--- config.mk ---
export PLATFORM = asap7
export DESIGN_NAME = slice_seq_adder
export DESIGN_NICKNAME = d
export VERILOG_FILES = /design/src/rtl/slice_adder_pkg.sv /design/src/rtl/slice_seq_adder_slice.sv /design/src/rtl/slice_seq_adder.sv
export SDC_FILE = /design/constraint.sdc
export NUM_CORES = 1
export LEC_CHECK = 0
export BUFFER_PORTS_ARGS = -buffer_cell BUFx4_ASAP7_75t_R
export CAP_MARGIN = 20
export CELL_PAD_IN_SITES_DETAIL_PLACEMENT = 1
export CELL_PAD_IN_SITES_GLOBAL_PLACEMENT = 1
export CORE_ASPECT_RATIO = 0.5
export CORE_MARGIN = 2.5
export CORE_UTILIZATION = 40
export CORNER = BC
export DETAILED_ROUTE_END_ITERATION = 8
export PLACE_DENSITY = 0.73
export SLEW_MARGIN = 20
export SYNTH_ARGS = -nofsm -noshare
export SYNTH_HDL_FRONTEND = slang
export SYNTH_SLANG_ARGS = --single-unit
--- constraint.sdc ---
# times in ps, capacitances in fF
create_clock -name clk -period 310 [get_ports clk]
set_input_delay 62 -clock clk [delete_from_list [all_inputs] [get_ports clk]]
set_output_delay 62 -clock clk [all_outputs]
set_load 0.5 [all_outputs]
--- src/rtl/slice_adder_pkg.sv ---
// Shared types and helpers for the slice-sequential adder: FSM state encoding
// and the slice-counter width calculation.
package slice_adder_pkg;

  typedef enum logic [1:0] {
    IDLE = 2'd0,
    RUN  = 2'd1,
    DONE = 2'd2
  } sa_state_t;

  // Counter must index K = w/n slices; a single slice still needs one bit.
  function automatic int sa_cnt_w(input int w, input int n);
    int k;
    k = w / n;
    return (k > 1) ? $clog2(k) : 1;
  endfunction

endpackage

--- src/rtl/slice_seq_adder_slice.sv ---
// Purely combinational N-bit ripple-carry adder slice, reused once per cycle
// by slice_seq_adder.
module rc_adder_slice #(
  parameter int N = 8
) (
  input  logic [N-1:0] a_i,
  input  logic [N-1:0] b_i,
  input  logic         c_i,
  output logic [N-1:0] s_o,
  output logic         c_o
);

  logic carry;

  always_comb begin
    s_o   = '0;
    carry = c_i;
    for (int i = 0; i < N; i++) begin
      s_o[i] = a_i[i] ^ b_i[i] ^ carry;
      carry  = (a_i[i] & b_i[i]) | (carry & (a_i[i] ^ b_i[i]));
    end
    c_o = carry;
  end

endmodule

--- src/rtl/slice_seq_adder.sv ---
// Multi-cycle W-bit adder: one N-bit ripple slice per cycle, LSB slice first,
// carry registered between slices, valid/ready handshake on both sides.
module slice_seq_adder
  import slice_adder_pkg::*;
#(
  parameter int W = 32,
  parameter int N = 8
) (
  input  logic         clk,
  input  logic         rst_n,
  input  logic         in_valid,
  output logic         in_ready,
  input  logic [W-1:0] a,
  input  logic [W-1:0] b,
  input  logic         c_in,
  output logic         out_valid,
  input  logic         out_ready,
  output logic [W-1:0] sum,
  output logic         c_out
);

  localparam int K  = W / N;
  localparam int CW = sa_cnt_w(W, N);
  localparam logic [CW-1:0] CNT_LAST = CW'(K - 1);

  if ((N < 1) || (W % N != 0)) begin : g_param_chk
    $error("slice_seq_adder: W (%0d) must be a positive multiple of N (%0d)", W, N);
  end

  sa_state_t     state_q;
  logic [CW-1:0] cnt_q;
  logic [W-1:0]  a_q;
  logic [W-1:0]  b_q;
  logic [W-1:0]  sum_q;
  logic          carry_q;
  logic          cout_q;

  logic [N-1:0]  slice_s;
  logic          slice_c;
  logic [W-1:0]  sum_d;

  rc_adder_slice #(.N(N)) u_slice (
    .a_i (a_q[N-1:0]),
    .b_i (b_q[N-1:0]),
    .c_i (carry_q),
    .s_o (slice_s),
    .c_o (slice_c)
  );

  // Each new slice result enters at the MSB end, so after K edges slice 0
  // has walked down to sum[N-1:0].
  assign sum_d = (sum_q >> N) | (W'(slice_s) << (W - N));

  always_ff @(posedge clk or negedge rst_n) begin
    if (!rst_n) begin
      state_q <= IDLE;
      cnt_q   <= '0;
      a_q     <= '0;
      b_q     <= '0;
      sum_q   <= '0;
      carry_q <= 1'b0;
      cout_q  <= 1'b0;
    end else begin
      case (state_q)
        IDLE: begin
          if (in_valid) begin
            a_q     <= a;
            b_q     <= b;
            carry_q <= c_in;
            cnt_q   <= '0;
            state_q <= RUN;
          end
        end
        RUN: begin
          sum_q   <= sum_d;
          carry_q <= slice_c;
          a_q     <= a_q >> N;
          b_q     <= b_q >> N;
          cnt_q   <= cnt_q + CW'(1);
          if (cnt_q == CNT_LAST) begin
            cout_q  <= slice_c;
            state_q <= DONE;
          end
        end
        DONE: begin
          if (out_ready) begin
            state_q <= IDLE;
          end
        end
        default: state_q <= IDLE;
      endcase
    end
  end

  assign in_ready  = (state_q == IDLE);
  assign out_valid = (state_q == DONE);
  assign sum       = sum_q;
  assign c_out     = cout_q;

endmodule
# Word level (Yosys, flattened, before mapping)

Index checks and enable logic that the tools add are counted.

$add $sub $neg: 1
Bitwise gates (word level): 41
Mux-type cells: 12
Reductions and logical operators: 5
Eq/ne operators: 6

Operators with widths:

| operator                                              | count |
|---|---|
| one-hot mux 32 bit (2 select lines)                   | 2 |
| two-way mux 32 bit                                    | 2 |
| bitwise OR 24 x 32 -> 32 bit                          | 1 |
| AND 1 bit                                             | 16 |
| XOR 1 bit                                             | 16 |
| two-way mux 2 bit                                     | 4 |
| bitwise OR 1 bit                                      | 8 |
| one-hot mux 2 bit (3 select lines)                    | 1 |
| == test 2 bit, second input constant                  | 2 |
| inequality test 2 bit, second input constant          | 2 |
| one-hot mux 2 bit (2 select lines)                    | 1 |
| AND reduction 2 bit                                   | 2 |
| AND reduction 3 bit                                   | 1 |
| adder 2 x 1 -> 2 bit, second input constant           | 1 |
| == test 2 x 1 -> 1 bit, second input constant         | 1 |
| zero test 2 bit                                       | 1 |
| inequality test 2 x 1 -> 1 bit, second input constant | 1 |
| one-hot mux 1 bit (2 select lines)                    | 1 |
| nonzero test 2 bit                                    | 1 |
| two-way mux 1 bit                                     | 1 |

Logic and storage cells: 72
Bits in registers: 102
Output and inout port bits: 35

# Logic depth before layout (Yosys ltp)

Gate-level depths: netlist (run 1).

Depth after elaboration: 18
Mapped depth: 18
Gate-level depth less buffers: 18

# By module

Synthesis (run 1) repeated with hierarchy kept, for this count alone.

Cells, all modules: 495
Area total of the unflattened synthesis: 75.568 um^2

By module, submodules not included:

| module          | area an instance (um^2) | cells each | seq. area each (um^2) | times used |
|---|---|---|---|---|
| slice_seq_adder | 72.769                  | 471        | 38.666                | 1 |
| rc_adder_slice  | 2.799                   | 24         | 0.000                 | 1 |

# Worst setup path after synthesis (run 1)

OpenSTA, ideal clock, no wires.

Path kind: reg2reg
From: register b_q[0]
To: register sum_q[31], in the netlist sum[31]
Buffers on the path: 0
Stages on the path, launching flop included: 19
Arrival: 305.8 ps
Required time: 294.6 ps
Slack: -11.2 ps
Cells stage by stage: DFFASRHQNx1 INVx1 FAx1 INVx1 FAx1 INVx1 FAx1 INVx1 FAx1 INVx1 FAx1 INVx1 FAx1 INVx1 FAx1 INVx1 FAx1 AND3x1 AOI21x1

Word-level cells in the longest chain between the ends: 17
Elaborated cells between the ends (all ways): 18
Classes of those cells: bitwise (18)

Ends and longest elaborated chain:

| item                           | RTL line                    | source |
|---|---|---|
| from (decl)                    | slice_seq_adder.sv:33       | `logic [W-1:0] b_q;` |
| from (signal assigned)         | slice_seq_adder.sv:78       | `b_q <= b_q >> N;` |
| XOR 1 bit                      | slice_seq_adder_slice.sv:20 | `carry = (a_i[i] & b_i[i]) \| (carry & (a_i[i] ^ b_i[i]));` |
| AND 1 bit                      | slice_seq_adder_slice.sv:20 |  |
| bitwise OR 1 bit *             | slice_seq_adder_slice.sv:20 |  |
| AND 1 bit *                    | slice_seq_adder_slice.sv:20 |  |
| bitwise OR 1 bit *             | slice_seq_adder_slice.sv:20 |  |
| AND 1 bit *                    | slice_seq_adder_slice.sv:20 |  |
| bitwise OR 1 bit *             | slice_seq_adder_slice.sv:20 |  |
| AND 1 bit *                    | slice_seq_adder_slice.sv:20 |  |
| bitwise OR 1 bit *             | slice_seq_adder_slice.sv:20 |  |
| AND 1 bit *                    | slice_seq_adder_slice.sv:20 |  |
| bitwise OR 1 bit *             | slice_seq_adder_slice.sv:20 |  |
| AND 1 bit *                    | slice_seq_adder_slice.sv:20 |  |
| bitwise OR 1 bit *             | slice_seq_adder_slice.sv:20 |  |
| AND 1 bit *                    | slice_seq_adder_slice.sv:20 |  |
| bitwise OR 1 bit *             | slice_seq_adder_slice.sv:20 |  |
| XOR 1 bit *                    | slice_seq_adder_slice.sv:19 | `s_o[i] = a_i[i] ^ b_i[i] ^ carry;` |
| bitwise OR 24 x 32 -> 32 bit * | slice_seq_adder.sv:52       | `assign sum_d = (sum_q >> N) \| (W'(slice_s) << (W - N));` |
| to (signal assigned)           | slice_seq_adder.sv:75       | `sum_q <= sum_d;` |
| to (decl)                      | slice_seq_adder.sv:34       | `logic [W-1:0] sum_q;` |

Mark *: on every way between the ends. The rest lies on a longest branch, timed or not.
A chain may end at the register's enable or synchronous reset.

# Worst setup path in the final report (run 1)

Same ends and word-level chain as after synthesis.

==> results.toml, run 1 <==
[status]
status = "finished with violations"
violations = "setup timing"

[layout]
final_cells = 734
area_growth_pct = 21.6
nFillCells = 1182
drive_gt1_share_pct = 24.6
fin_nets = 738
final_util_pct = 51.1
diodes = 0

[power_and_ir_drop]
leakagePower_nw = 38.8
seqPwrFrac_pct = 38.4
power_density_mw_per_mm2 = 29000
p_sw_mw = 1.03
clock_power_share_pct = 10.4
p_int_mw = 1.57
p_sw_share_pct = 39.6
ir_drop_v = 0.00668
pwr-share-comb_pct = 51.2

[sta]
finalHoldViolCount = 0
finalCritPeriodShare_pct = 107
fin_ws_ps = -22.4
layout_min_cycle_time_ps = 332
slew_violations = 0
rsz0062_at_grt = "yes"
fmax_ghz = 3.01
tns_ps = -41.1
finalSetupViolCount = 3
tightestPinTransition_ps = 188
clock_skew_ps = 4.54
max_slew_margin_pct = 41.2

[clock_network]
cts.sinks = 102
postCtsHoldBufs = 0
post-cts-setup-buffer-count = 0
cts_buffers = 9
htree_levels = 3
clk_pin_slew_worst_paths_ps = 23
cts-root-buf = "BUFx4"
cts_max_path_buffers = 2
cts_tree = "done"
clkLatencyLatePin_ps = 52
post_cts_resized = 0

[setup_path]
cp_top_family = "adder cells"
reg2regPathDepth = 18
worst-setup-path-type = "flop to flop"
cp.arrival_ps = 372
start_kind = "flop"
crit_buf_inv = 8
end_kind = "flop"
required_ps = 349
cp_slowest_cell = "DFFASRHQNx1"
r2r-start = "b_q[0]"
critical_path.cell_chain = "INVx1 > FAx1 > INVx1 > FAx1 > INVx1 > FAx1 > INVx1 > FAx1 > INVx1 > FAx1 > INVx1 > FAx1 > INVx1 > FAx1 > INVx1 > FAx1 > AND3x1 > AOI21x1"
r2r-end = "sum[31]"
cp_max_fo = 2
r2r_slack_ps = -22
cp_slowest_stage_delay_ps = 45

[floorplan]
die_h_microns = 14.6
fp.dieArea_sq_um = 354
initial_core_util_pct = 42.0
die_x_microns = 24.2
ios = 104
core-area_sq_um = 176
core.rowCount = 34

[routing]
wirelength_microns = 1730
drt_iter0_drc = 118
wl_per_cell_microns = 2.35
vias_per_cell = 6.82
first_pass_iters = 4
vias = 5008
remaining_drc_errors = 0
antenna_left = 0

[logic_synthesis]
synth-seq-cells = 102
async_reset_ff_share_pct = 100
yosysMostFrequentCell = "INVx1"
syn_area_sq_um = 73.9
netlist.area_leader.share_pct = 52.3
synthCells = 470
yosysWarnings = 1
synth_common_cells = "INVx1, DFFASRHQNx1, AND3x1, AOI221x1, OA21x2"
synth_cell_types = 25
ys.flop_type = "DFFASRHQNx1"
ys_seq_area_share_pct = 52.3
synthTopCellsByArea = "DFFASRHQNx1, AOI221x1, INVx1"
syn_area_per_cell_sq_um = 0.157
synth_top_area_cell = "DFFASRHQNx1"

[place]
port_buffers = 103
hpwl_microns = 1270
placed_cells = 718
gp_congestion = 0.539
place_ws_ps = -21.9

[grt]
m2_usage_pct = 13.1
grt_pass1_vias = 4719
grt_util_all_layers_pct = 5.94
grt_start_max_net_pins = 69
m4_usage_pct = 2.90
grt-ovfl-total = 0
gr-usage-m3_pct = 10.8
busiest_layer = "M2"
grt_pass1_wl_microns = 2650

[hold_path]
hold_path_class = "primary input to asynchronous set/reset pin"

[flow_run]
maxCapViolCount = 0
==> worst max-delay path by stage <==
stage	slack, ps	from	endpoint	depth (start not counted)
3_3_place_gp	-18	b_q[0]	sum[31]	18
4_1_cts	-24	b_q[0]	sum[31]	18
6_report	-22	b_q[0]	sum[31]	18
2_1_floorplan	-11	b_q[0]	sum[31]	18
3_5_place_dp	-22	b_q[0]	sum[31]	18
5_1_grt	-41	b_q[0]	sum[31]	18
==> placed cells by master, fill, tap and decap left out, types with 2 or more instances in the layout <==
cell type and n:
BUFx3 9, AND2x4 2, OR3x1 25, BUFx6f 3, AND2x2 3, AOI221x1 49
AOI21x1 9, FAx1 8, BUFx4 112, AO32x1 17, DFFASRHQNx1 102, INVx1 126
INVx5 5, INVx3 3, OA21x2 26, TIEHIx1 102, AND3x1 58
==> flip-flops by register name (all words and copies together), names as in the netlist <==
name,cells
state_q,2
a_q,32
carry_q,1
sum,32
b_q,32
c_out,1
cnt_q,2
==> through the flow <==
stage	hold WS (ps)	total power, mW	area (sq um)
floorplan	38.1	2.11	78.3
global placement	39.3	2.34	88.3
detailed placement	39.6	2.36	88.3
CTS	24.8	2.62	89.9
global route	13.8	2.72	89.9
finish	17.0	2.61	89.9
==> per-layer routing <==
layer	wire length, microns	vias up
M1	-	1840
M2	677	2848
M3	778	255
M4	167	65
M5	104	0
M6	0	0
M7	0	-
==> worst reg2reg max path, stage by stage (launching register included) <==
cell and delay, ps:
DFFASRHQNx1 45, INVx1 12, FAx1 19, INVx1 12, FAx1 17, INVx1 12
FAx1 16, INVx1 12, FAx1 16, INVx1 12, FAx1 17, INVx1 12
FAx1 17, INVx1 12, FAx1 17, INVx1 12, FAx1 33, AND3x1 18
AOI21x1 9
==> cells by family (layout without fill, tap and decap cells) <==
| kind of cell | Yosys count | in the layout | synth area share, % |
|---|---|---|---|
| buf+inv | 163 | 258 | 12.6 |
| compound gates | 104 | 104 | 21.7 |
| flops | 102 | 102 | 52.3 |
| simple gates | 92 | 92 | 11.1 |
| fa+ha+maj | 8 | 8 | 2.21 |
| other cells | 1 | 102 | 0.0592 |
==> cell type report <==
class,count,area [sq um],share of cell area [%]
clock buffers,9,0.919,1.02
clock inverters,7,0.656,0.730
inverters,127,5.58,6.21
flip-flops and latches,102,38.7,43.0
multi-input cells,204,25.9,28.8
tie cells,102,4.46,4.96
repair buffers,115,11.7,13.1
well taps,68,1.98,2.21
==> power by group through the flow <==
| stage | clock network [mW] | registers, mW | logic (mW) |
|---|---|---|---|
| after floorplan | 0 | 0.991 | 1.12 |
| after global placement | 0 | 1.01 | 1.33 |
| after detailed placement | 0 | 1.02 | 1.34 |
| after CTS | 0.277 | 1.00 | 1.34 |
| after global routing | 0.290 | 1.02 | 1.41 |
| final | 0.272 | 1.00 | 1.33 |
Note: power is estimated with default switching activity, not from simulation.
==> run 2, diff against run 1 <==
- CORE_UTILIZATION: 40 -> 38
- PLACE_DENSITY: 0.73 -> 0.7
==> results.toml, run 2 (synthesis gave the netlist of run 1 again) <==
[place]
placed_cells = 723
hpwl_microns = 1290
place_ws_ps = -19.7
port_buffers = 103
placed_area_sq_um = 88.6
gp_congestion = 0.541

[sta]
fmax_ghz = 3.03
tns_ps = -35.6
finalCritPeriodShare_pct = 106
max_slew_margin_pct = 40.6
finalSetupViolCount = 3
rsz0062_at_grt = "yes"
slew_violations = 0
clock_skew_ps = 4.77
whs_ps = 18.6
finalHoldViolCount = 0
tightestPinTransition_ps = 190
fin_ws_ps = -20.1
layout_min_cycle_time_ps = 330

[status]
status = "finished with violations"
violations = "setup timing"

[setup_path]
end_kind = "flop"
r2r_slack_ps = -20
cp.arrival_ps = 370
cp_max_fo = 2
start_kind = "flop"
cp_slowest_cell = "DFFASRHQNx1"
crit_buf_inv = 8
cp_top_family = "adder cells"
cp_slowest_stage_delay_ps = 46
reg2regPathDepth = 18
r2r-end = "sum[31]"
critical_path.cell_chain = "INVx1 > FAx1 > INVx1 > FAx1 > INVx1 > FAx1 > INVx1 > FAx1 > INVx1 > FAx1 > INVx1 > FAx1 > INVx1 > FAx1 > INVx1 > FAx1 > AND3x1 > AOI21x1"
worst-setup-path-type = "flop to flop"
required_ps = 350
r2r-start = "b_q[0]"

[clock_network]
postCtsHoldBufs = 0
post-cts-setup-buffer-count = 0
cts.sinks = 102
cts_max_path_buffers = 2
clk_pin_slew_worst_paths_ps = 26
cts-root-buf = "BUFx4"
cts_tree = "done"
clkLatencyLatePin_ps = 52
cts_buffers = 9
htree_levels = 3

[floorplan]
core-area_sq_um = 186
fp.dieArea_sq_um = 367
core.rowCount = 35
die_h_microns = 14.9
ios = 104
initial_core_util_pct = 39.8
die_x_microns = 24.7

[layout]
diodes = 0
fin_area_sq_um = 91.1
fin_nets = 741
nFillCells = 1211
drive_gt1_share_pct = 25.0
final_cells = 739
final_util_pct = 49.1
area_growth_pct = 23.3
final_common_cell = "INVx1"
final_cell_mix = "INVx1, BUFx4, DFFASRHQNx1, TIEHIx1, AND3x1"

[routing]
antenna_left = 0
wirelength_microns = 1730
vias = 4990
first_pass_iters = 4
wl_per_cell_microns = 2.33
drt_iter0_drc = 133
vias_per_cell = 6.75
remaining_drc_errors = 0

[grt]
grt_pass1_wl_microns = 2670
grt_start_max_net_pins = 70
grt_util_all_layers_pct = 5.68
grt-ovfl-total = 0
grt_pass1_vias = 4748

[power_and_ir_drop]
p_int_mw = 1.58
p_sw_mw = 1.04
design_power_total_mw = 2.62
p_sw_share_pct = 39.7
clock_power_share_pct = 10.7
seqPwrFrac_pct = 38.1
leakagePower_nw = 39.2
ir_drop_v = 0.00651
power_density_mw_per_mm2 = 28800
pwr-share-comb_pct = 51.2

[flow_run]
maxCapViolCount = 0

[hold_path]
hold_path_class = "primary input to asynchronous set/reset pin"
run 2: power by group through the flow:
stage               logic (mW)  registers, mW  clock network, mW
floorplan                 1.12          0.991                  0
CTS                       1.36           1.00              0.288
finish                    1.34           1.00              0.281
global route              1.43           1.02              0.301
detailed placement        1.36           1.02                  0
global placement          1.34           1.02                  0
run 2: worst max-delay path by stage:
stage | startpoint | to | slack, ps | cells past startpoint
4_1_cts | b_q[0] | sum[31] | -23 | 18
3_3_place_gp | b_q[0] | sum[31] | -19 | 18
3_5_place_dp | b_q[0] | sum[31] | -20 | 18
6_report | b_q[0] | sum[31] | -20 | 18
2_1_floorplan | b_q[0] | sum[31] | -11 | 18
5_1_grt | b_q[0] | sum[31] | -41 | 18
run 2: repair_timing:
action	in CTS	in global routing
setup endpoints to repair	3	4
pin swaps	0	1
resized for setup	0	0
run 2: final cells by class:
cell class	instances	area (sq um)	share of cell area (%)
Inverter	127	5.58	6.13
Timing Repair Buffer	118	12.0	13.2
Multi-Input combinational cell	204	25.9	28.4
Clock buffer	9	0.919	1.01
Tap cell	70	2.04	2.24
Sequential cell	102	38.7	42.4
Clock inverter	7	1.57	1.73
Tie cell	102	4.46	4.90
run 2: worst register-to-register path: cells and delay by family (launching register included):
kind / cells / stage delay (ps)
DFF: 1 / 46
and+or+nand+nor: 1 / 18
buffers and inverters: 8 / 96
adders and majority gates: 8 / 151
AOI/OAI and AO/OA: 1 / 9
run 2: metal layers:
layer,share of wire [%],track usage [%],wire (microns),vias to the layer above
M6,0,0,0,0
M2,40,12.6,685,2840
M5,7.0,2.74,120,2
M3,44,9.93,754,229
M1,-,-,-,1845
M7,0,0,0,-
M4,9.6,2.81,165,74
==> run 3, diff against run 2 <==
- CORE_MARGIN: 2.5 -> 3
- PLACE_DENSITY: 0.7 -> 0.67
- clock period: 310 -> 330 ps (I/O delays scaled with it)
==> results.toml, run 3 (synthesis gave the netlist of run 1 again) <==
[setup_path]
worst-setup-path-type = "flop to flop"
cp_slowest_cell = "DFFASRHQNx1"
required_ps = 367
cp_slowest_stage_delay_ps = 46
start_kind = "flop"
critical_path.cell_chain = "INVx1 > FAx1 > INVx1 > FAx1 > INVx1 > FAx1 > INVx1 > FAx1 > INVx1 > FAx1 > INVx1 > FAx1 > INVx1 > FAx1 > INVx1 > FAx1 > AND3x1 > AOI21x1"
crit_buf_inv = 8
cp_top_family = "adder cells"
cp_max_fo = 2
cp.arrival_ps = 370
end_kind = "flop"

[layout]
drive_gt1_share_pct = 25.1
fin_nets = 740
area_growth_pct = 22.2
final_cells = 738
diodes = 0
final_cell_mix = "INVx1, BUFx4, DFFASRHQNx1, TIEHIx1, AND3x1"
final_util_pct = 48.6
nFillCells = 1195
ff_latch_area_sq_um = 38.7
multi_input_area_sq_um = 25.9
final_common_cell = "INVx1"

[clock_network]
cts-root-buf = "BUFx4"
htree_levels = 3
postCtsHoldBufs = 0
cts_tree = "done"
cts_max_path_buffers = 2
clkLatencyLatePin_ps = 51
cts_buffers = 9
cts.sinks = 102
clk_pin_slew_worst_paths_ps = 22

[routing]
dr_wl_m4_microns = 161
wl_per_cell_microns = 2.42
vias = 4970
wirelength_microns = 1790
top_layer = "M5"
wl_m3_microns = 760
antenna_left = 0
remaining_drc_errors = 0
drt_iter0_drc = 101
vias_per_cell = 6.73
drt-m2-wl_microns = 711
first_pass_iters = 3

[floorplan]
ios = 104
die_h_microns = 15.9
core.rowCount = 35
core-area_sq_um = 186
die_x_microns = 25.7
initial_core_util_pct = 39.8
fp.dieArea_sq_um = 408

[grt]
grt_pass1_vias = 4762
grt_util_all_layers_pct = 5.27
grt_pass1_wl_microns = 2710
grt-ovfl-total = 0
grt_start_max_net_pins = 76

[status]
status = "finished with violations"
violations = "setup timing"

[power_and_ir_drop]
ir_drop_v = 0.00662
clock_power_share_pct = 11.2
leakagePower_nw = 39.2
design_power_total_mw = 2.47
p_sw_uw = 957
p_sw_share_pct = 38.7
power_density_mw_per_mm2 = 27400
p_int_mw = 1.52
seqPwrFrac_pct = 38.1
pwr-share-comb_pct = 50.7

[sta]
finalSetupViolCount = 1
max_slew_margin_pct = 24.8
tightestPinTransition_ps = 240
rsz0062_at_grt = "yes"
fmax_ghz = 3.00
clock_skew_ps = 4.23
finalHoldViolCount = 0
layout_min_cycle_time_ps = 334
slew_violations = 0
fin_ws_ps = -3.66
finalCritPeriodShare_pct = 101
whs_ps = 32.0

[place]
gp_congestion = 0.541
hpwl_microns = 1330
placed_cells = 720
port_buffers = 103

[hold_path]
hold_path_class = "primary input to asynchronous set/reset pin"

[flow_run]
maxCapViolCount = 0
==> run 3: layer usage <==
| layer | vias to the layer above | track usage [%] |
|---|---|---|
| M7 | - | 0 |
| M6 | 0 | 0 |
| M5 | 0 | 2.90 |
| M4 | 76 | 2.53 |
| M3 | 233 | 9.32 |
| M2 | 2818 | 11.3 |
| M1 | 1843 | - |
==> run 3: layout make-up <==
| class | instances | share of cell area (%) |
|---|---|---|
| clock buffer | 12 | 1.61 |
| inverter | 127 | 6.22 |
| clock inverter | 4 | 0.371 |
| tie | 102 | 4.94 |
| timing repair buffer | 117 | 13.1 |
| sequential | 102 | 42.8 |
| tap | 70 | 2.26 |
| multi-input combinational | 204 | 28.7 |
==> run 3: power groups by stage <==
stage	clock network [mW]	registers (mW)	logic (mW)
3_5_place_dp	0	0.960	1.26
2_1_floorplan	0	0.931	1.05
5_1_grt	0.294	0.959	1.33
4_1_cts	0.284	0.944	1.27
6_report	0.276	0.943	1.25
3_3_place_gp	0	0.955	1.25
==> run 3: worst paths after layout <==
check | from | end | slack (ps) | cells past startpoint
worst max-delay path | a_q[0] | sum[31] | -4 | 18
worst min-delay path | rst_n | b_q[4] | 32 | 1
worst max register to register | a_q[0] | sum[31] | -4 | 18
worst min register to register | sum[26] | sum[26] | 40 | 1
max in group asynchronous | rst_n | b_q[26] | 233 | 1
min in group clk | a[27] | a_q[27] | 33 | 2
==> run 3: stage by stage <==
stage	instance area (sq um)	setup WS (ps)	TNS (ps)
after CTS	90.3	-6.78	-6.78
final	90.3	-3.66	-3.66
after detailed placement	88.3	-5.45	-5.45
after global placement	88.3	0.239	0
after floorplan	78.3	8.83	0
after global routing	90.3	-20.5	-36.1
==> run 3: what timing repair did <==
action / CTS / global route
hold endpoints to repair: 0 / 0
endpoints found under the setup margin: 2 / 3
pin swaps: 1 / 3
setup buffers: 2 / 0
cloned: 0 / 0
resized for setup: 1 / 1
